This design was run with a modified .lib file in place of the original IHP SG13G2 PDK's. Gate delays, capacitances and power were changed (see the excerpt below), so these are not the results of the original IHP SG13G2. The PDK's .lef, .gds and wire RC files are unchanged.

$ cat config.mk
export PLATFORM = ihp-sg13g2
export DESIGN_NAME = fetch_control
export DESIGN_NICKNAME = d
export VERILOG_FILES = /design/src/rtl/fetch_control_pkg.sv /design/src/rtl/fetch_skid_buf.sv /design/src/rtl/fetch_control.sv
export SDC_FILE = /design/constraint.sdc
export NUM_CORES = 1
export LEC_CHECK = 0
export BUFFER_PORTS_ARGS = -buffer_cell sg13g2_buf_2
export CAP_MARGIN = 20
export CELL_PAD_IN_SITES_DETAIL_PLACEMENT = 0
export CELL_PAD_IN_SITES_GLOBAL_PLACEMENT = 2
export CORE_AREA = 22 22 294 297
export DETAILED_ROUTE_END_ITERATION = 8
export DIE_AREA = 0 0 316 319
export LIB_FILES = /design/modified/sg13g2_stdcell_typ_1p20V_25C.lib
export PLACE_DENSITY = 0.65
export SETUP_SLACK_MARGIN = 0.4
export SYNTH_ARGS = -nofsm -noshare
export SYNTH_HDL_FRONTEND = slang
export SYNTH_SLANG_ARGS = --single-unit
$ cat constraint.sdc
create_clock -name clock -period 6.2 [get_ports clock]
set_clock_uncertainty 0.1 [all_clocks]
set_input_delay 0.31 -clock clock [delete_from_list [all_inputs] [get_ports clock]]
set_output_delay 0.31 -clock clock [all_outputs]
set_load 0.02 [all_outputs]
$ cat src/rtl/fetch_control_pkg.sv
// Shared types and default constants for the instruction-fetch controller.
package fetch_control_pkg;

    localparam int unsigned XLEN_DEFAULT = 32;
    localparam int unsigned ILEN         = 32;

    localparam logic [XLEN_DEFAULT-1:0] RESET_PC_DEFAULT  = 32'h0000_0000;
    localparam logic [ILEN-1:0]         NOP_INSTR_DEFAULT = 32'h0000_0013;

    typedef enum logic [1:0] {
        BOOT       = 2'd0,
        FETCH      = 2'd1,
        REDIR_WAIT = 2'd2,
        HOLD       = 2'd3
    } fetch_state_e;

    typedef struct packed {
        logic [ILEN-1:0] instr;
        logic            valid;
    } skid_entry_t;

endpackage

$ cat src/rtl/fetch_skid_buf.sv
// One-entry holding buffer for a fetched instruction that IF/ID could not accept yet.
module fetch_skid_buf
    import fetch_control_pkg::*;
(
    input  logic            clock,
    input  logic            reset,
    input  logic            load,
    input  logic            clear,
    input  logic            unload,
    input  logic [ILEN-1:0] din,
    output skid_entry_t     entry
);

    // Discard wins over capture so a flush always leaves the buffer empty.
    always_ff @(posedge clock or negedge reset) begin
        if (!reset) begin
            entry <= '0;
        end else if (clear) begin
            entry <= '0;
        end else if (load) begin
            entry <= '{instr: din, valid: 1'b1};
        end else if (unload) begin
            entry <= '0;
        end
    end

endmodule

$ cat src/rtl/fetch_control.sv
// Instruction-fetch sequencer: owns the PC, runs the imem request handshake and
// writes the IF/ID register with stall, flush and redirect handling.
module fetch_control
    import fetch_control_pkg::*;
#(
    parameter int unsigned      XLEN      = XLEN_DEFAULT,
    parameter logic [XLEN-1:0]  RESET_PC  = RESET_PC_DEFAULT,
    parameter logic [ILEN-1:0]  NOP_INSTR = NOP_INSTR_DEFAULT
) (
    input  logic            clock,
    input  logic            reset,
    input  logic            branch_taken,
    input  logic [XLEN-1:0] branch_target,
    input  logic            hazard_stall,
    output logic            imem_req,
    output logic [XLEN-1:0] imem_addr,
    input  logic            imem_ready,
    input  logic [ILEN-1:0] imem_rdata,
    output logic [XLEN-1:0] pc_out,
    output logic [ILEN-1:0] ifid_instr,
    output logic [XLEN-1:0] ifid_npc,
    output logic            ifid_valid,
    output logic [31:0]     fetch_count
);

    fetch_state_e    state, state_nxt;
    logic [XLEN-1:0] pc, pc_nxt;
    logic [XLEN-1:0] pending, pending_nxt;
    logic [ILEN-1:0] instr_nxt;
    logic [XLEN-1:0] npc_nxt;
    logic            valid_nxt;
    logic [31:0]     count_nxt;
    logic            req_nxt;

    logic            skid_load, skid_clear, skid_unload;
    skid_entry_t     skid;

    logic [XLEN-1:0] pc_plus4;
    logic [XLEN-1:0] target_aligned;

    assign pc_plus4       = pc + XLEN'(4);
    assign target_aligned = {branch_target[XLEN-1:2], 2'b00};

    // The address is only ever changed by pc, so it stays stable across a wait.
    assign imem_addr = pc;
    assign pc_out    = pc;

    fetch_skid_buf u_skid (
        .clock  (clock),
        .reset  (reset),
        .load   (skid_load),
        .clear  (skid_clear),
        .unload (skid_unload),
        .din    (imem_rdata),
        .entry  (skid)
    );

    always_ff @(posedge clock or negedge reset) begin
        if (!reset) begin
            state       <= BOOT;
            pc          <= RESET_PC;
            pending     <= '0;
            imem_req    <= 1'b0;
            ifid_instr  <= NOP_INSTR;
            ifid_npc    <= '0;
            ifid_valid  <= 1'b0;
            fetch_count <= '0;
        end else begin
            state       <= state_nxt;
            pc          <= pc_nxt;
            pending     <= pending_nxt;
            imem_req    <= req_nxt;
            ifid_instr  <= instr_nxt;
            ifid_npc    <= npc_nxt;
            ifid_valid  <= valid_nxt;
            fetch_count <= count_nxt;
        end
    end

    // Next-state and next-output logic; priority is flush > stall > advance.
    always_comb begin
        state_nxt   = state;
        pc_nxt      = pc;
        pending_nxt = pending;
        instr_nxt   = ifid_instr;
        npc_nxt     = ifid_npc;
        valid_nxt   = ifid_valid;
        count_nxt   = fetch_count;
        skid_load   = 1'b0;
        skid_clear  = 1'b0;
        skid_unload = 1'b0;

        case (state)
            BOOT: begin
                state_nxt = FETCH;
            end

            FETCH: begin
                if (branch_taken) begin
                    instr_nxt = NOP_INSTR;
                    valid_nxt = 1'b0;
                    if (imem_ready) begin
                        pc_nxt = target_aligned;
                    end else begin
                        pending_nxt = target_aligned;
                        state_nxt   = REDIR_WAIT;
                    end
                end else if (imem_ready) begin
                    if (hazard_stall) begin
                        skid_load = 1'b1;
                        state_nxt = HOLD;
                    end else begin
                        instr_nxt = imem_rdata;
                        npc_nxt   = pc_plus4;
                        valid_nxt = 1'b1;
                        pc_nxt    = pc_plus4;
                        count_nxt = fetch_count + 32'd1;
                    end
                end else if (!hazard_stall) begin
                    instr_nxt = NOP_INSTR;
                    valid_nxt = 1'b0;
                end
            end

            REDIR_WAIT: begin
                instr_nxt = NOP_INSTR;
                valid_nxt = 1'b0;
                if (imem_ready) begin
                    pc_nxt    = branch_taken ? target_aligned : pending;
                    state_nxt = FETCH;
                end else if (branch_taken) begin
                    pending_nxt = target_aligned;
                end
            end

            HOLD: begin
                if (branch_taken) begin
                    skid_clear = 1'b1;
                    pc_nxt     = target_aligned;
                    instr_nxt  = NOP_INSTR;
                    valid_nxt  = 1'b0;
                    state_nxt  = FETCH;
                end else if (!hazard_stall) begin
                    skid_unload = 1'b1;
                    instr_nxt   = skid.instr;
                    npc_nxt     = pc_plus4;
                    valid_nxt   = skid.valid;
                    pc_nxt      = pc_plus4;
                    count_nxt   = fetch_count + 32'd1;
                    state_nxt   = FETCH;
                end
            end

            default: begin
                state_nxt = BOOT;
            end
        endcase

        req_nxt = (state_nxt == FETCH) || (state_nxt == REDIR_WAIT);
    end

endmodule
$ cat ihp-sg13g2_excerpts/config.mk
# From ihp-sg13g2/config.mk (excerpt)
# The design's config.mk overrides what is set with ?=.
export DONT_USE_CELLS += \
sg13g2_lgcp_1 \
sg13g2_sighold \
sg13g2_slgcp_1 \
sg13g2_dfrbp_2
export CORE_MARGIN ?= 17.5
export PLACE_DENSITY ?= 0.65
export MIN_ROUTING_LAYER    ?= Metal2
export MAX_ROUTING_LAYER    ?= Metal5
$ cat ihp-sg13g2_excerpts/tech.lef
# From ihp-sg13g2/lef/sg13g2_tech.lef (excerpt)
LAYER Metal1
  TYPE ROUTING ;
  DIRECTION HORIZONTAL ;
  PITCH 0.42 ;
  WIDTH 0.16 ;
END Metal1
LAYER Metal2
  TYPE ROUTING ;
  DIRECTION VERTICAL ;
  PITCH 0.48 ;
  WIDTH 0.20 ;
END Metal2
LAYER Metal3
  TYPE ROUTING ;
  DIRECTION HORIZONTAL ;
  PITCH 0.42 ;
  WIDTH 0.20 ;
END Metal3
LAYER Metal4
  TYPE ROUTING ;
  DIRECTION VERTICAL ;
  PITCH 0.48 ;
  WIDTH 0.20 ;
END Metal4
LAYER Metal5
  TYPE ROUTING ;
  DIRECTION HORIZONTAL ;
  PITCH 0.42 ;
  WIDTH 0.20 ;
END Metal5
# From ihp-sg13g2/lef/sg13g2_stdcell.lef (excerpt)
SITE CoreSite
  CLASS CORE ;
  SIZE 0.48 BY 3.78 ;
END CoreSite
$ cat ihp-sg13g2_excerpts/setRC.tcl
# From ihp-sg13g2/setRC.tcl (excerpt)
# Resistance in kohm and capacitance in pF, per um of wire. Final timing uses extracted values instead.
set_layer_rc -layer Metal2 -resistance 2.53519E-03 -capacitance 1.69121E-04
set_layer_rc -layer Metal3 -resistance 1.54329E-03 -capacitance 1.82832E-04
set_layer_rc -layer Metal4 -resistance 6.31424E-04 -capacitance 1.66454E-04
set_layer_rc -layer Metal5 -resistance 6.84051E-04 -capacitance 8.57431E-05
set_wire_rc -signal -resistance 2.07259E-03 -capacitance 1.73072E-04
set_wire_rc -clock -resistance 2.48603E-03 -capacitance 1.44812E-04
$ cat ihp-sg13g2_excerpts/modified/cells.lib
/* modified .lib: these are not the original PDK's values */
/* An excerpt, not the whole library; the values are the modified ones that the flow read. It holds,
   for a selection of cell families, the type with the most total area after synthesis of the first
   run. It also covers part of the worst setup path after synthesis of the first run. Some of that
   path's arcs have their delay table, with only the index points near the path's slews and loads.
   Of an arc's conditions, only those that set its delay on the path are kept. The other tables are
   samples, cut to their first index points. Everything else is left out. */
/* /design/modified/sg13g2_stdcell_typ_1p20V_25C.lib (modified) */
library (sg13g2_stdcell_typ_1p20V_25C) {
  delay_model : table_lookup;
  capacitive_load_unit (1,pf);
  leakage_power_unit : "1pW";
  time_unit : "1ns";
  voltage_unit : "1V";
  nom_voltage : 1.2;
  power_lut_template (POWER_7x7ds1) {
    variable_1 : input_transition_time;
    variable_2 : total_output_net_capacitance;
  }
  lu_table_template (TIMING_DELAY_7x7ds1) {
    variable_1 : input_net_transition;
    variable_2 : total_output_net_capacitance;
  }
  power_lut_template (passive_POWER_7x1ds1) {
    variable_1 : input_transition_time;
  }
  cell (sg13g2_a22oi_1) {
    area : 10.8486;
    cell_leakage_power : 173.581;
    pin (Y) {
      direction : "output";
      function : "!((A1*A2)+(B1*B2))";
      max_capacitance : 0.3;
      timing () {
        related_pin : "A2";
        timing_sense : negative_unate;
        timing_type : combinational;
        when : "(A1 * B1)";
        cell_fall (TIMING_DELAY_7x7ds1) {
          index_1 ("0.0186, 0.0966");
          index_2 ("0.001, 0.0234");
          values ( \
            "0.0648323, 0.192092", \
            "0.105285, 0.242117" \
          );
        }
      }
    }
    pin (A1) {
      direction : "input";
      capacitance : 0.00294843;
      rise_capacitance : 0.00292654;
      fall_capacitance : 0.00297032;
    }
    pin (A2) {
      direction : "input";
      capacitance : 0.00294091;
      rise_capacitance : 0.00298971;
      fall_capacitance : 0.00289211;
    }
    pin (B1) {
      direction : "input";
      capacitance : 0.00288598;
      rise_capacitance : 0.0030163;
      fall_capacitance : 0.00275567;
    }
    pin (B2) {
      direction : "input";
      capacitance : 0.00286462;
      rise_capacitance : 0.00292485;
      fall_capacitance : 0.0028044;
    }
  }
  cell (sg13g2_and4_1) {
    area : 14.5152;
    cell_leakage_power : 208.115;
    pin (X) {
      direction : "output";
      function : "(A*B*C*D)";
      max_capacitance : 0.3;
      timing () {
        related_pin : "A";
        timing_sense : positive_unate;
        timing_type : combinational;
        cell_rise (TIMING_DELAY_7x7ds1) {
          index_1 ("0.0186, 0.0966");
          index_2 ("0.001, 0.0234");
          values ( \
            "0.112645, 0.194683", \
            "0.142421, 0.225139" \
          );
        }
      }
    }
    pin (A) {
      direction : "input";
      capacitance : 0.00182472;
      rise_capacitance : 0.00181443;
      fall_capacitance : 0.00183502;
    }
    pin (B) {
      direction : "input";
      capacitance : 0.00192176;
      rise_capacitance : 0.0019483;
      fall_capacitance : 0.00189521;
    }
    pin (C) {
      direction : "input";
      capacitance : 0.00191822;
      rise_capacitance : 0.00195193;
      fall_capacitance : 0.00188451;
    }
    pin (D) {
      direction : "input";
      capacitance : 0.00192435;
      rise_capacitance : 0.00196532;
      fall_capacitance : 0.00188336;
    }
  }
  cell (sg13g2_buf_1) {
    area : 7.2576;
    cell_leakage_power : 144.515;
    pin (X) {
      direction : "output";
      function : "A";
      max_capacitance : 0.3;
      internal_power () {
        related_pin : "A";
        rise_power (POWER_7x7ds1) {
          index_1 ("0.0186, 0.0966, 0.174");
          index_2 ("0.001, 0.0234");
          values ( \
            "0.00520012, 0.00557322", \
            "0.00495318, 0.00525899", \
            "0.00498775, 0.00521209" \
          );
        }
      }
    }
    pin (A) {
      direction : "input";
      capacitance : 0.00187861;
      rise_capacitance : 0.00190297;
      fall_capacitance : 0.00185426;
    }
  }
  cell (sg13g2_buf_2) {
    area : 9.072;
    pin (X) {
      direction : "output";
      function : "A";
      max_capacitance : 0.6;
      timing () {
        related_pin : "A";
        timing_sense : positive_unate;
        timing_type : combinational;
        cell_fall (TIMING_DELAY_7x7ds1) {
          index_1 ("0.0966, 0.174");
          index_2 ("0.001, 0.0468, 0.078");
          values ( \
            "0.128474, 0.211397, 0.257891", \
            "0.15996, 0.245397, 0.292094" \
          );
        }
      }
    }
    pin (A) {
      direction : "input";
      capacitance : 0.00217399;
      rise_capacitance : 0.00221029;
      fall_capacitance : 0.00213768;
    }
  }
  cell (sg13g2_buf_4) {
    area : 14.5152;
    pin (X) {
      direction : "output";
      function : "A";
      max_capacitance : 1.2;
      timing () {
        related_pin : "A";
        timing_sense : positive_unate;
        timing_type : combinational;
        cell_rise (TIMING_DELAY_7x7ds1) {
          index_1 ("0.0186, 0.0966");
          index_2 ("0.001, 0.0936");
          values ( \
            "0.0935388, 0.193343", \
            "0.148582, 0.249947" \
          );
        }
      }
    }
    pin (A) {
      direction : "input";
      capacitance : 0.00307278;
      rise_capacitance : 0.00320314;
      fall_capacitance : 0.00294244;
    }
  }
  cell (sg13g2_dfrbpq_1) {
    area : 48.9888;
    cell_leakage_power : 786.195;
    pin (Q) {
      direction : "output";
      function : "IQ";
      max_capacitance : 0.3;
      timing () {
        related_pin : "CLK";
        timing_sense : non_unate;
        timing_type : rising_edge;
        cell_rise (TIMING_DELAY_7x7ds1) {
          index_1 ("0.0186, 0.0966, 0.174");
          index_2 ("0.0234, 0.039, 0.0648");
          values ( \
            "0.383292, 0.458229, 0.582564", \
            "0.449284, 0.524422, 0.648138", \
            "0.493482, 0.568601, 0.692298" \
          );
        }
      }
    }
    pin (CLK) {
      direction : "input";
      capacitance : 0.00238192;
      rise_capacitance : 0.00255364;
      fall_capacitance : 0.00218159;
      internal_power () {
        rise_power (passive_POWER_7x1ds1) {
          index_1 ("0.0186, 0.0966, 0.174");
          values ( \
            "0.0102735, 0.00991427, 0.00993882" \
          );
        }
      }
    }
    pin (D) {
      direction : "input";
      capacitance : 0.00122087;
      rise_capacitance : 0.0012122;
      fall_capacitance : 0.00122956;
    }
    pin (RESET_B) {
      direction : "input";
      capacitance : 0.00437453;
      rise_capacitance : 0.00438307;
      fall_capacitance : 0.00436741;
    }
    ff (IQ,IQN) {
      clear : "RESET_B'";
      clocked_on : "CLK";
      next_state : "D";
    }
  }
  cell (sg13g2_inv_1) {
    area : 5.4432;
    cell_leakage_power : 97.0249;
    pin (Y) {
      direction : "output";
      function : "!(A)";
      max_capacitance : 0.3;
      timing () {
        related_pin : "A";
        timing_sense : negative_unate;
        timing_type : combinational;
        cell_rise (TIMING_DELAY_7x7ds1) {
          index_1 ("0.0186, 0.0966, 0.174");
          index_2 ("0.001, 0.0234, 0.039");
          values ( \
            "0.0316696, 0.130741, 0.197331", \
            "0.0613434, 0.196164, 0.265407", \
            "0.0761673, 0.247986, 0.325305" \
          );
        }
      }
    }
    pin (A) {
      direction : "input";
      capacitance : 0.00272408;
      rise_capacitance : 0.00277324;
      fall_capacitance : 0.00267492;
    }
  }
  cell (sg13g2_mux2_1) {
    area : 18.144;
    cell_leakage_power : 406.459;
    pin (X) {
      direction : "output";
      function : "(!S*A0)+(S*A1)";
      max_capacitance : 0.3;
      timing () {
        related_pin : "A0";
        timing_sense : positive_unate;
        timing_type : combinational;
        cell_rise (TIMING_DELAY_7x7ds1) {
          index_1 ("0.0186, 0.0966");
          index_2 ("0.001, 0.0234, 0.039");
          values ( \
            "0.0769849, 0.1458, 0.189055", \
            "0.111591, 0.18073, 0.22408" \
          );
        }
      }
    }
    pin (A0) {
      direction : "input";
      capacitance : 0.00247469;
      rise_capacitance : 0.00251248;
      fall_capacitance : 0.00243689;
    }
    pin (A1) {
      direction : "input";
      capacitance : 0.0025673;
      rise_capacitance : 0.00260494;
      fall_capacitance : 0.00252966;
    }
    pin (S) {
      direction : "input";
      capacitance : 0.00449478;
      rise_capacitance : 0.00453597;
      fall_capacitance : 0.00445359;
    }
  }
  cell (sg13g2_nand2_1) {
    area : 7.2576;
    cell_leakage_power : 115.369;
    pin (Y) {
      direction : "output";
      function : "!(A*B)";
      max_capacitance : 0.3;
    }
    pin (A) {
      direction : "input";
      capacitance : 0.00271277;
      rise_capacitance : 0.00275198;
      fall_capacitance : 0.00267357;
    }
    pin (B) {
      direction : "input";
      capacitance : 0.00279943;
      rise_capacitance : 0.00291027;
      fall_capacitance : 0.00268859;
    }
  }
  cell (sg13g2_nand4_1) {
    area : 10.8864;
    pin (Y) {
      direction : "output";
      function : "!(A*B*C*D)";
      max_capacitance : 0.3;
      timing () {
        related_pin : "A";
        timing_sense : negative_unate;
        timing_type : combinational;
        cell_fall (TIMING_DELAY_7x7ds1) {
          index_1 ("0.0186, 0.0966, 0.174");
          index_2 ("0.001, 0.0234, 0.039");
          values ( \
            "0.0862847, 0.356677, 0.54166", \
            "0.125759, 0.406947, 0.592622", \
            "0.153572, 0.457145, 0.643989" \
          );
        }
      }
    }
    pin (A) {
      direction : "input";
      capacitance : 0.00269877;
      rise_capacitance : 0.00272832;
      fall_capacitance : 0.00266921;
    }
    pin (B) {
      direction : "input";
      capacitance : 0.00282972;
      rise_capacitance : 0.00292056;
      fall_capacitance : 0.00273887;
    }
    pin (C) {
      direction : "input";
      capacitance : 0.00284733;
      rise_capacitance : 0.00295011;
      fall_capacitance : 0.00274454;
    }
    pin (D) {
      direction : "input";
      capacitance : 0.00281938;
      rise_capacitance : 0.00293399;
      fall_capacitance : 0.00270477;
    }
  }
  cell (sg13g2_nor2_1) {
    area : 7.2576;
    cell_leakage_power : 126.044;
    pin (Y) {
      direction : "output";
      function : "!(A+B)";
      max_capacitance : 0.3;
    }
    pin (A) {
      direction : "input";
      capacitance : 0.00234132;
      rise_capacitance : 0.00231938;
      fall_capacitance : 0.00236327;
    }
    pin (B) {
      direction : "input";
      capacitance : 0.00224768;
      rise_capacitance : 0.00230443;
      fall_capacitance : 0.00219091;
    }
  }
  cell (sg13g2_nor4_1) {
    area : 10.8864;
    pin (Y) {
      direction : "output";
      function : "!(A+B+C+D)";
      max_capacitance : 0.3;
      timing () {
        related_pin : "C";
        timing_sense : negative_unate;
        timing_type : combinational;
        cell_rise (TIMING_DELAY_7x7ds1) {
          index_1 ("0.0186, 0.0966");
          index_2 ("0.001, 0.0234, 0.039");
          values ( \
            "0.149376, 0.557758, 0.838226", \
            "0.185996, 0.597292, 0.878731" \
          );
        }
      }
    }
    pin (A) {
      direction : "input";
      capacitance : 0.0022998;
      rise_capacitance : 0.00227335;
      fall_capacitance : 0.00232624;
    }
    pin (B) {
      direction : "input";
      capacitance : 0.00231231;
      rise_capacitance : 0.00230528;
      fall_capacitance : 0.00231933;
    }
    pin (C) {
      direction : "input";
      capacitance : 0.00228869;
      rise_capacitance : 0.00229935;
      fall_capacitance : 0.00227803;
    }
    pin (D) {
      direction : "input";
      capacitance : 0.00218109;
      rise_capacitance : 0.00225183;
      fall_capacitance : 0.00211036;
    }
  }
  cell (sg13g2_o21ai_1) {
    area : 9.072;
    cell_leakage_power : 193.759;
    pin (Y) {
      direction : "output";
      function : "!((A1+A2)*B1)";
      max_capacitance : 0.3;
      timing () {
        related_pin : "A1";
        timing_sense : negative_unate;
        timing_type : combinational;
        cell_rise (TIMING_DELAY_7x7ds1) {
          index_1 ("0.0186, 0.0966");
          index_2 ("0.001, 0.0234");
          values ( \
            "0.090236, 0.301896", \
            "0.12872, 0.345643" \
          );
        }
      }
      internal_power () {
        related_pin : "B1";
        rise_power (POWER_7x7ds1) {
          index_1 ("0.0186, 0.0966, 0.174");
          index_2 ("0.001, 0.0234, 0.039");
          values ( \
            "0.00222672, 0.00290197, 0.00289195", \
            "0.00202507, 0.00259164, 0.00264287", \
            "0.00222003, 0.00240144, 0.00258072" \
          );
        }
      }
    }
    pin (A1) {
      direction : "input";
      capacitance : 0.00222522;
      rise_capacitance : 0.00228636;
      fall_capacitance : 0.00216409;
    }
    pin (A2) {
      direction : "input";
      capacitance : 0.0022048;
      rise_capacitance : 0.00232818;
      fall_capacitance : 0.00208142;
    }
    pin (B1) {
      direction : "input";
      capacitance : 0.00211836;
      rise_capacitance : 0.00217775;
      fall_capacitance : 0.00205896;
    }
  }
  cell (sg13g2_or3_1) {
    area : 12.7008;
    cell_leakage_power : 264.573;
    pin (X) {
      direction : "output";
      function : "(A+B+C)";
      max_capacitance : 0.3;
      timing () {
        related_pin : "A";
        timing_sense : positive_unate;
        timing_type : combinational;
        cell_rise (TIMING_DELAY_7x7ds1) {
          index_1 ("0.0186, 0.0966, 0.174");
          index_2 ("0.001, 0.0234, 0.039");
          values ( \
            "0.08586, 0.175822, 0.233956", \
            "0.140238, 0.230724, 0.288806", \
            "0.177208, 0.269147, 0.327177" \
          );
        }
      }
    }
    pin (A) {
      direction : "input";
      capacitance : 0.00189379;
      rise_capacitance : 0.00190151;
      fall_capacitance : 0.00188607;
    }
    pin (B) {
      direction : "input";
      capacitance : 0.00184517;
      rise_capacitance : 0.001872;
      fall_capacitance : 0.00181834;
    }
    pin (C) {
      direction : "input";
      capacitance : 0.00175425;
      rise_capacitance : 0.00182455;
      fall_capacitance : 0.00168395;
    }
  }
  cell (sg13g2_xnor2_1) {
    area : 14.5152;
    cell_leakage_power : 358.371;
    pin (Y) {
      direction : "output";
      function : "!(A^B)";
      max_capacitance : 0.3;
      timing () {
        related_pin : "A";
        timing_sense : non_unate;
        timing_type : combinational;
        cell_rise (TIMING_DELAY_7x7ds1) {
          index_1 ("0.0186, 0.0966, 0.174");
          index_2 ("0.001, 0.0234, 0.039");
          values ( \
            "0.0527642, 0.180823, 0.268057", \
            "0.0794797, 0.212026, 0.299613", \
            "0.0960758, 0.238976, 0.32732" \
          );
        }
      }
    }
    pin (A) {
      direction : "input";
      capacitance : 0.00545314;
      rise_capacitance : 0.00548533;
      fall_capacitance : 0.00542094;
    }
    pin (B) {
      direction : "input";
      capacitance : 0.00493566;
      rise_capacitance : 0.00495632;
      fall_capacitance : 0.004915;
    }
  }
}
Results with the modified .lib:
======== After elaboration in Yosys (flattened, before gate mapping) ========
Index checks and enable logic that the tools add are counted.
storage, ports and cells
  output and inout bits ................... 162
  input port bits ......................... 69
  word-level logic and storage cells ...... 92
  flip-flop bits (word level) ............. 197
operators by class
  add/sub/neg operators ................... 2
  equality and inequality tests ........... 14
  reduce and logical (&&, ||, !) cells .... 10
  muxes and demuxes ....................... 56
operators by type and width
  cell                     number
  $mux W32                 24
  $pmux W32 S2             3
  $pmux W32 S3             2
  $mux W33                 3
  $add A32 B1 Y32 const B  1
  $add A32 B3 Y32 const B  1
  $mux W1                  15
  $mux W2                  7
  $ne A2 B2 Y1 const B     7
  $pmux W2 S4              1
  $reduce_and A4 Y1        2
  $eq A2 B2 Y1 const B     3
  $ne A3 B3 Y1 const B     2
  $reduce_and A3 Y1        2
  $reduce_bool A3 Y1       2
  $eq A2 B1 Y1 const B     2
  $reduce_bool A2 Y1       2
  $pmux W1 S3              1
  $logic_not A2 Y1         1
  $logic_or A1 B1 Y1       1

======== Depth between registers and ports, before layout ========
Gate-level depths: netlist of the first run.
  depth in word-level cells ............... 6
  mapped depth ............................ 10
  gate-level depth less buffers ........... 5

======== By module ========
From an unflattened synthesis of the first run, not the netlist that was laid out.
unflattened totals
  cell total of the unflattened synthesis .. 1,054
  area total of the unflattened synthesis .. 18,070.7 µm²
by module, submodules not included
  module          seq. area each (µm²)  cells an instance  area each (µm²)  times used
  fetch_control   8,034.2               905                15,160.4         1
  fetch_skid_buf  1,616.6               149                2,910.3          1

======== Least setup slack after synthesis of the first run ========
No wires, ideal clock.
  path type ............................... flip-flop to flip-flop
  start point ............................. register pc[2] (netlist: imem_addr[2])
  end point ............................... register pc[20] (netlist: imem_addr[20])
  data required time ...................... 5.858 ns
  buffers on the path ..................... 3
  clock period less this slack ............ 2.128 ns
  library setup time ...................... 0.242 ns
  path slack .............................. 4.072 ns
  arrival time ............................ 1.786 ns
  cell stages (with the launch flop) ...... 9
  cell sequence ........................... dfrbpq_1 buf_2 and4_1 buf_4 nand4_1 buf_2 nor4_1 a21o_1 a22oi_1
on the way
  word-level cells in the longest chain between the ends .. 5
  elaborated cells on any way between the ends .. 6
  those cells by class .................... add/sub: 1; mux: 5
RTL lines
  what                    RTL line                                    source
  from (decl)             fetch_control.sv:27                         logic [XLEN-1:0] pc, pc_nxt;
  from (signal assigned)  fetch_control.sv:70                         pc <= pc_nxt;
  $add A32 B3 Y32 *       fetch_control.sv:41                         assign pc_plus4 = pc + XLEN'(4);
  $mux W32 *              fetch_control.sv:109, fetch_control.sv:143
  $mux W32                fetch_control.sv:108                        end else if (imem_ready) begin
  $mux W32                fetch_control.sv:99                         if (branch_taken) begin
  $pmux W32 S3 *          fetch_control.sv:93                         case (state)
Every way passes the cells marked *; elsewhere a longest branch is shown, timed or not. The select of a mux whose other input is x is not followed.
A chain may end at the register's enable or synchronous reset.

======== Final worst setup path of the first run ========
  start point ............................. register pc[3] (netlist: imem_addr[3])
  end point ............................... register ifid_npc[20]
on the way
  word-level cells in the longest chain between the ends .. 5
  elaborated cells on any way between the ends .. 6
  those cells by class .................... add/sub: 1; mux: 5
RTL lines
  what                  RTL line                                    source
  $add A32 B3 Y32 *     fetch_control.sv:41
  $mux W32 *            fetch_control.sv:109, fetch_control.sv:143
  $mux W32              fetch_control.sv:108
  $mux W32              fetch_control.sv:99
  $pmux W32 S2 *        fetch_control.sv:93
  to (signal assigned)  fetch_control.sv:74                         ifid_npc <= npc_nxt;
  to (decl)             fetch_control.sv:21                         output logic [XLEN-1:0] ifid_npc,
Marked as above.

======== Cells and area after synthesis of the first run, for the excerpt's cell types ========
instances and area
  cell              number  total area (µm²)
  dfrbpq_1          197     9,650.8
  o21ai_1           98      889.1
  buf_1             102     740.3
  a22oi_1           62      672.6
  mux2_1            36      653.2
  xnor2_1           45      653.2
  nand2_1           77      558.8
  nor2_1            75      544.3
  inv_1             86      468.1
  nand4_1           22      239.5
  buf_2             23      208.7
  and4_1            9       130.6
  nor4_1            5       54.4
  or3_1             4       50.8
  buf_4             2       29.0
  other types (15)  191     2,021.2
  all cells         1,034   17,564.7

======== Cell delays on the worst setup path before layout of the first run ========
No wires, ideal clock.
launch
  path type ............................... flip-flop to flip-flop
  clock arrival at the launching flip-flop .. 0.0000 ns
arc by arc
  cell      pins      transitions   input slew (ns)  fanout  output load (pF)  arc delay (ns)  output arrival (ns)
  dfrbpq_1  CLK to Q  rise to rise  0.0000           3       0.0241            0.3710          0.3710
  buf_2     A to X    rise to rise  0.1834           8       0.0234            0.2053          0.5763
  and4_1    A to X    rise to rise  0.0839           1       0.0032            0.1457          0.7220
  buf_4     A to X    rise to rise  0.0412           5       0.0152            0.1248          0.8468
  nand4_1   A to Y    rise to fall  0.0442           1       0.0021            0.1131          0.9599
  buf_2     A to X    fall to fall  0.1003           7       0.0179            0.1607          1.1206
  nor4_1    C to Y    fall to rise  0.0559           3       0.0099            0.3290          1.4496
  a21o_1    A1 to X   rise to rise  0.3494           1       0.0030            0.2539          1.7034
  a22oi_1   A2 to Y   rise to fall  0.0505           1       0.0012            0.0827          1.7862
at the end point
  arrival time ............................ 1.7862 ns
  data required time ...................... 5.8580 ns
  path slack .............................. 4.0719 ns

Results with the modified .lib:
==> results.py, run 1 <==
metrics = {
    "floorplanning": {
        "die-area_mm2": 0.101,
        "number_of_ports_placed_on_the_die_boundary": 231,
        "floorplan.initialDensity_pct": 23.8,
        "die_x_um": 316,
        "core_area_mm2": 0.0739,
        "rows": 72,
        "num_tap_cells": 0,
        "die_y_um": 319,
    },
    "detailed_routing": {
        "detail_route.vias_per_cell": 5.98,
        "detailed_route_iter0_violations": 295,
        "drt-total-wl_um": 45000,
        "post_drt_wl_per_cell_um": 33.0,
        "first_pass_iters": 4,
        "num_vias": 8144,
        "drcViolationCount": 0,
        "antenna_left": 0,
    },
    "job": {
        "timing.max_cap.violations": 0,
    },
    "worst_setup_path": {
        "critPathLaunch": "imem_addr[3]",
        "endpoint_kind": "register",
        "worstSetupStartpointType": "register",
        "critical_path.reg2reg.startpoint": "imem_addr[3]",
        "r2r_end": "ifid_npc[20]",
        "ff2ff_path_depth": 5,
        "critical_path.max_fanout": 8,
        "r2r_setup_slack_ns": 3.29,
        "worst-setup-path-type": "reg2reg",
        "worst_ep_required_time_ns": 6.37,
        "worst-endpoint-arrival_ns": 3.07,
        "cp-endpoint": "ifid_npc[20]",
    },
    "clock_network": {
        "clock_latency_ns": 0.50,
        "cts_tree": "done",
        "cts_inserted_buffers": 49,
        "cts_setup_buffers": 0,
        "clockRootBuffer": "buf_8",
        "clk_pin_slew_worst_paths_ns": 0.04,
        "cts-htree-levels": 5,
        "tritoncts_sinks": 197,
        "cts-root-to-sink-buffers": 3,
    },
    "finish": {
        "seqCellArea_mm2": 0.00965,
        "layout-drive-gt1-share_pct": 20.8,
        "nFillCells": 4928,
        "antennaDiodeCount": 0,
        "area_growth_syn_to_layout_pct": 25.1,
        "multiInputGateArea_mm2": 0.00645,
        "final_util_pct": 29.7,
        "final_nets": 1429,
    },
    "synth": {
        "synthDominantCellAreaShare_pct": 54.9,
        "ys_seq_area_share_pct": 54.9,
        "yosys_most_used_dff": "dfrbpq_1",
        "synth_top_cells_by_area": "dfrbpq_1, o21ai_1, buf_1",
        "gate_count_after_technology_mapping": 1034,
        "synth_top_area_cell": "dfrbpq_1",
        "synth.distinct_cells": 30,
        "synthesis.area_mm2": 0.0176,
        "synth_warnings": 1,
        "most_numerous_cell_in_the_yosys_netlist": "dfrbpq_1",
        "synthesis.nets": 1103,
        "postSynthAreaPerCell_um2": 17.0,
        "synth-seq-cells": 197,
        "leading_post_synthesis_cells_by_instance_count": "dfrbpq_1, buf_1, o21ai_1",
    },
    "timing": {
        "finalSetupTns_ns": 0,
        "final_hold_viol_count": 0,
        "worst-slew-pin-transition_ns": 0.762,
        "timing_max_transition_violations_final": 0,
        "final.min_clock_period_ns": 2.91,
        "final-setup-viol-count": 0,
        "max_fanout_violation_count": 1,
        "worst_slew_margin_relative_to_its_limit_pct": 69.6,
        "grt_setup_unrepaired": "false",
        "final_min_period_over_clock_period_pct": 46.9,
        "fmaxAchievable_ghz": 0.344,
    },
    "global_routing": {
        "first_global_vias": 8824,
        "grt_pass1_wl_um": 66100,
        "global_route_usage_over_all_layers_pct": 5.81,
        "pin_count_of_the_biggest_net_entering_global_routing": 17,
        "antenna_found_initial": 1,
        "grt_overflow_total": 0,
    },
    "place": {
        "port_buffers": 228,
        "gp_weighted_congestion": 0.529,
        "dp.final_hpwl_um": 35800,
    },
    "power_and_ir_drop": {
        "vdd_drop_max_mv": 2.78,
        "power.density_mw_per_mm2": 174,
        "leakage_uw": 6.95,
    },
    "min_path": {
        "min-delay-path-class": "in2reg",
    },
    "status": {
        "outcome": "complete, but fails checks",
        "failed_checks": "fanout limit",
    },
}
## state kept, by name, summed over array words and instances (netlist names)
signal / cells
ifid_npc: 32
ifid_valid: 1
fetch_count: 32
imem_req: 1
pending: 32
u_skid.entry: 33
imem_addr: 32
ifid_instr: 32
state: 2
## critical path, cell delays in order (launching register included)
cell and delay (ns):
dfrbpq_1 0.51, and4_1 0.32, nand4_1 0.66, nor4_1 0.66, xnor2_1 0.28, a21oi_1 0.15
## placed cells by master, fill, tap and decap left out
cell	n
a21o_1	13
nor2b_1	6
buf_1	115
nand3_1	53
nor4_1	5
mux2_1	36
a21oi_1	58
xnor2_1	45
and2_1	7
nor4_2	4
xor2_1	16
o21ai_1	98
buf_2	228
or3_1	4
buf_16	16
inv_1	91
nor2_1	75
a221oi_1	7
or2_1	2
dlygate4sd3_1	60
nand4_1	22
nor3_2	3
a22oi_1	62
nand2_1	77
and3_1	5
buf_8	33
dfrbpq_1	197
nand2b_1	4
nor3_1	10
or4_1	2
and4_1	9
## what timing repair did
item | in CTS | in global routing
hold buffers | 60 | 0
endpoints found under the hold margin | 84 | 0
resized for setup | 0 | 0
## cells by family (layout without fill, tap and decap cells)
family	count (synthesis)	after routing	share of synthesized area (%)
and+or+nand+nor	288	288	14.5
AOI/OAI and AO/OA	238	238	13.4
buffers and inverters	214	543	8.37
DFF	197	197	54.9
xor gates and xnor gates	61	61	5.04
muxes	36	36	3.72
## per-stage QoR
step / instances / power [µW] / area, µm² / setup WS, ns / hold WS (ns)
2_1_floorplan: 1034 / 2460 / 17600 / 4.07 / 0.340
3_3_place_gp: 1249 / 2760 / 19500 / 3.26 / 0.328
3_5_place_dp: 1249 / 2770 / 19500 / 3.21 / 0.333
4_1_cts: 1363 / 3860 / 22000 / 3.25 / 0.00927
5_1_grt: 1363 / 4000 / 22000 / 2.92 / 0.00183
6_report: 1363 / 3820 / 22000 / 3.29 / 0.0437
## power by group
part           internal (µW)  switching [µW]
registers               1890             136
clock network            701             365
logic                    317             402
total                   2910             902
## layer usage
metal	wire, µm	vias up	track usage (%)
Metal5	0	-	0
Metal4	436	0	0
Metal3	21900	50	10.2
Metal2	22700	3813	13.3
Metal1	-	4281	-
## final cells by class
| class | instances | share of cell area, % |
|---|---|---|
| inverter | 86 | 2.13 |
| clock buffer | 49 | 6.84 |
| timing repair buffer | 403 | 17.7 |
| clock inverter | 5 | 0.124 |
| multi-input combinational | 623 | 29.3 |
| sequential | 197 | 43.9 |
## worst min-delay path by stage
stage	start	endpoint	slack [ns]	depth (start not counted)
floorplan	pending[31]	pending[31]	0.34	1
global placement	fetch_count[31]	fetch_count[31]	0.33	1
detailed placement	fetch_count[31]	fetch_count[31]	0.33	1
CTS	imem_rdata[0]	u_skid.entry[1]	0.009	3
global route	imem_rdata[4]	u_skid.entry[5]	0.002	3
finish	imem_rdata[0]	u_skid.entry[1]	0.04	3
(Power assumes the default switching activity.)
==> run 2, diff against run 1 <==
Clock period 6.2 ns to 3 ns, I/O delays scaled along.
Results with the modified .lib:
==> results.py, run 2 (synthesis results as in run 1) <==
metrics = {
    "floorplanning": {
        "number_of_ports_placed_on_the_die_boundary": 231,
        "core_area_mm2": 0.0739,
        "die_x_um": 316,
        "rows": 72,
        "floorplan.initialDensity_pct": 23.8,
        "num_tap_cells": 0,
        "die_y_um": 319,
        "die-area_mm2": 0.101,
    },
    "finish": {
        "layout_common_cells": "buf_2, dfrbpq_1, buf_1, o21ai_1, inv_1",
        "antennaDiodeCount": 0,
        "max_reg_flops": 33,
        "layout-drive-gt1-share_pct": 21.4,
        "final_nets": 1463,
        "stdcell_count": 1397,
        "mostFrequentLayoutCell": "buf_2",
        "final_util_pct": 30.2,
        "area_growth_syn_to_layout_pct": 27.0,
        "biggest_register": "u_skid.entry",
    },
    "global_routing": {
        "grt_pass1_wl_um": 67500,
        "first_global_vias": 8847,
        "gr-usage-metal2_pct": 13.5,
        "pin_count_of_the_biggest_net_entering_global_routing": 17,
        "global_route.usage.metal3_pct": 10.6,
        "grt_util_metal4_pct": 0,
        "grt.busiest_layer": "Metal2",
        "grt_overflow_total": 0,
        "global_route_usage_over_all_layers_pct": 5.96,
        "antenna_found_initial": 0,
    },
    "timing": {
        "final.min_clock_period_ns": 2.39,
        "final_hold_viol_count": 0,
        "worst_slew_margin_relative_to_its_limit_pct": 75.6,
        "timing_max_transition_violations_final": 0,
        "final-setup-viol-count": 0,
        "finalSetupTns_ns": 0,
        "max_fanout_violation_count": 1,
        "grt_setup_unrepaired": "true",
        "final_min_period_over_clock_period_pct": 79.7,
        "fmaxAchievable_ghz": 0.418,
        "worst-slew-pin-transition_ns": 0.612,
    },
    "power_and_ir_drop": {
        "power.density_mw_per_mm2": 355,
        "vdd_drop_max_mv": 6.09,
        "leakage_uw": 6.90,
    },
    "place": {
        "dp.final_hpwl_um": 36900,
        "placedCellCount": 1269,
        "gp_weighted_congestion": 0.530,
        "port_buffers": 228,
    },
    "clock_network": {
        "cts_tree": "done",
        "cts-root-to-sink-buffers": 3,
        "clockRootBuffer": "buf_8",
        "cts_inserted_buffers": 49,
        "clock_latency_ns": 0.50,
        "cts-htree-levels": 5,
        "clk_pin_slew_worst_paths_ns": 0.04,
        "tritoncts_sinks": 197,
    },
    "worst_setup_path": {
        "worst_ep_required_time_ns": 3.13,
        "worst-endpoint-arrival_ns": 2.52,
        "endpoint_kind": "register",
        "ff2ff_path_depth": 6,
        "critical_path.reg2reg.startpoint": "imem_addr[4]",
        "worst-setup-path-type": "reg2reg",
        "worstSetupStartpointType": "register",
        "r2r_setup_slack_ns": 0.61,
        "critical_path.max_fanout": 7,
        "r2r_end": "imem_addr[29]",
    },
    "detailed_routing": {
        "antenna_left": 0,
        "detailed_route_iter0_violations": 297,
        "post_drt_wl_per_cell_um": 33.1,
        "first_pass_iters": 4,
        "num_vias": 8258,
        "detail_route.vias_per_cell": 5.91,
        "drt-total-wl_um": 46200,
        "drcViolationCount": 0,
    },
    "min_path": {
        "hold_path_startpoint": "branch_taken",
        "worst_hold_path.endpoint": "imem_req",
        "hold-path-cell-count": 3,
        "min-delay-path-class": "in2reg",
    },
    "status": {
        "failed_checks": "fanout limit",
        "outcome": "complete, but fails checks",
    },
    "job": {
        "timing.max_cap.violations": 0,
    },
}
[run 2: cell types whose count changed in the layout (fill, tap and decap cells not counted), sizes merged]
cell         change
buf             +30
dlygate4sd3      +4
[run 2: per-stage QoR]
step	power, µW	instance area, µm²	hold slack (ns)	setup slack [ns]
finish	7920	22300	0.0856	0.610
global route	8280	22300	0.101	0.374
CTS	8000	22200	0.0617	0.481
detailed placement	5730	19600	0.302	0.517
global placement	5720	19600	0.299	0.535
floorplan	5070	17600	0.208	0.872
[run 2: worst max path at each step]
| stage | start | to | slack (ns) | depth (start not counted) |
|---|---|---|---|---|
| floorplan | imem_addr[2] | imem_addr[20] | 0.87 | 8 |
| global placement | imem_addr[5] | imem_addr[9] | 0.53 | 6 |
| detailed placement | imem_addr[5] | imem_addr[9] | 0.52 | 6 |
| CTS | imem_addr[5] | imem_addr[9] | 0.48 | 6 |
| global route | imem_addr[8] | imem_addr[9] | 0.37 | 6 |
| finish | imem_addr[4] | imem_addr[29] | 0.61 | 6 |
[run 2: final cells by class]
cell class	count	area [µm²]
Fill cell	4936	51600
Sequential cell	197	9650
Multi-Input combinational cell	623	6480
Timing Repair Buffer	437	4190
Clock buffer	49	1500
Inverter	86	468
Clock inverter	5	27.2
[run 2: repair_timing]
item | in CTS | in global routing
setup endpoints to repair | 0 | 37
setup buffers | 0 | 10
resized for setup | 0 | 5
hold endpoints to repair | 117 | 0
hold buffers | 64 | 0
[run 2: where the power goes]
| part | total [µW] | switching, µW | internal [µW] |
|---|---|---|---|
| Clock | 2210 | 759 | 1450 |
| Sequential | 4180 | 268 | 3910 |
| Combinational | 1530 | 855 | 671 |
[run 2: worst max-delay path, stage by stage (launching register included)]
cell,delay (ns)
dfrbpq_1,0.44
and4_1,0.29
nand4_1,0.23
buf_1,0.27
nor3_1,0.44
o21ai_1,0.17
a221oi_1,0.18
[run 2: metal layers]
layer,share of wire [%],wire length (µm),up-vias
Metal1,-,-,4353
Metal3,49,22700,46
Metal4,0.55,253,2
Metal5,0.0065,3,-
Metal2,50,23300,3857
==> run 3, diff against run 2 <==
Settings changed: PLACE_DENSITY 0.65 to 0.68.
Clock period 3 ns to 2 ns, I/O delays scaled along.
Results with the modified .lib:
==> results.py, run 3 (synthesis results as in run 1) <==
metrics = {
    "timing": {
        "final_hold_viol_count": 0,
        "final-setup-viol-count": 1,
        "final.min_clock_period_ns": 2.01,
        "final_min_period_over_clock_period_pct": 101,
        "max_fanout_violation_count": 1,
        "fmaxAchievable_ghz": 0.497,
        "worst-slew-pin-transition_ns": 0.501,
        "final_critical_path_setup_slack_ns": -0.0106,
        "timing_max_transition_violations_final": 0,
        "grt_setup_unrepaired": "true",
        "worst_slew_margin_relative_to_its_limit_pct": 80.0,
    },
    "place": {
        "place_worst_setup_slack_ns": -0.150,
        "dp.final_hpwl_um": 37100,
        "placedCellCount": 1376,
        "port_buffers": 228,
        "place_area_mm2": 0.0206,
        "gp_weighted_congestion": 0.541,
    },
    "global_routing": {
        "global_route_usage_over_all_layers_pct": 6.32,
        "grt_pass1_wl_um": 72800,
        "pin_count_of_the_biggest_net_entering_global_routing": 17,
        "grt_overflow_total": 0,
        "antenna_found_initial": 0,
        "first_global_vias": 9786,
    },
    "floorplanning": {
        "num_tap_cells": 0,
        "floorplan.initialDensity_pct": 23.8,
        "rows": 72,
        "core_area_mm2": 0.0739,
        "die_y_um": 319,
        "number_of_ports_placed_on_the_die_boundary": 231,
        "die_x_um": 316,
        "die-area_mm2": 0.101,
    },
    "worst_setup_path": {
        "critical_path.reg2reg.startpoint": "imem_addr[21]",
        "r2r_setup_slack_ns": -0.01,
        "ff2ff_path_depth": 7,
        "worst-endpoint-arrival_ns": 2.16,
        "worst-setup-path-type": "reg2reg",
        "r2r_end": "imem_addr[28]",
        "worst_ep_required_time_ns": 2.15,
        "critPathLaunch": "imem_addr[21]",
        "endpoint_kind": "register",
        "worstSetupStartpointType": "register",
        "critical_path.max_fanout": 4,
    },
    "finish": {
        "antennaDiodeCount": 0,
        "area_growth_syn_to_layout_pct": 56.4,
        "stdcell_count": 1631,
        "max_reg_flops": 33,
        "final_util_pct": 37.2,
        "layout_common_cells": "buf_2, buf_1, dfrbpq_1, o21ai_1, inv_1",
        "mostFrequentLayoutCell": "buf_2",
        "final_design_area_no_fill_mm2": 0.0275,
        "final_nets": 1692,
        "biggest_register": "u_skid.entry",
        "layout-drive-gt1-share_pct": 38.1,
    },
    "status": {
        "failed_checks": "fanout limit, setup timing",
        "outcome": "complete, but fails checks",
    },
    "clock_network": {
        "clk_pin_slew_worst_paths_ns": 0.04,
        "clock_latency_ns": 0.50,
        "cts_inserted_buffers": 49,
        "cts-root-to-sink-buffers": 3,
        "cts_tree": "done",
        "tritoncts_sinks": 197,
        "clockRootBuffer": "buf_8",
        "cts-htree-levels": 5,
    },
    "min_path": {
        "min-delay-path-class": "in2reg",
        "hold_path_startpoint": "imem_ready",
        "hold-path-cell-count": 3,
        "worst_hold_path.endpoint": "imem_req",
    },
    "detailed_routing": {
        "detailed_route_iter0_violations": 365,
        "drcViolationCount": 0,
        "drt-total-wl_um": 49200,
        "num_vias": 9200,
        "antenna_left": 0,
        "first_pass_iters": 4,
        "detail_route.vias_per_cell": 5.64,
        "post_drt_wl_per_cell_um": 30.2,
    },
    "job": {
        "timing.max_cap.violations": 0,
    },
    "power_and_ir_drop": {
        "power.density_mw_per_mm2": 464,
        "vdd_drop_max_mv": 9.69,
        "design_power_total_uw": 12800,
        "leakage_uw": 6.34,
    },
}
## run 3: worst max-delay path, cell delays in order (launching register included)
cell	delay [ns]
dfrbpq_2	0.33
nand3_1	0.26
buf_1	0.18
nor4_2	0.23
nand4_1	0.21
buf_2	0.19
a21o_1	0.17
a22oi_1	0.11
## run 3: layout make-up
type | instances | area, µm²
inverters | 86 | 474
repair buffers | 666 | 8680
multi-input cells | 623 | 7050
flip-flops and latches | 197 | 9700
clock inverters | 5 | 27.2
fillers | 4658 | 46500
clock buffers | 54 | 1540
## run 3: metrics by stage
step | setup TNS (ns) | hold WS [ns]
floorplan | 0 | 0.158
detailed placement | -2.07 | 0.254
global placement | -0.630 | 0.251
CTS | -0.00406 | 0.00993
global route | -2.21 | 0.0571
finish | -0.0106 | 0.0563
## run 3: worst max path at each step
stage,end,slack (ns),cells past startpoint
2_1_floorplan,imem_addr[22],0.004,9
3_3_place_gp,imem_addr[31],-0.15,6
3_5_place_dp,imem_addr[31],-0.15,6
4_1_cts,ifid_npc[17],-0.004,9
5_1_grt,imem_addr[28],-0.14,7
6_report,imem_addr[28],-0.01,7
## run 3: where the power goes
part,internal (µW),switching [µW]
Sequential,5890,264
Clock,2200,1150
Combinational,1620,1630
## run 3: repair_timing
action,4_1_cts,5_1_grt
hold endpoints to repair,124,0
hold buffers,63,0
gates resized for setup,314,87
setup buffers,106,27
setup endpoints to repair,195,206
pin swaps,82,44
## run 3: metal layers
metal	GRT usage [%]	routed length, µm	vias up
Metal1	-	-	4831
Metal2	15.1	25900	4279
Metal3	10.6	22800	90
Metal4	0	590	0
Metal5	0	0	-
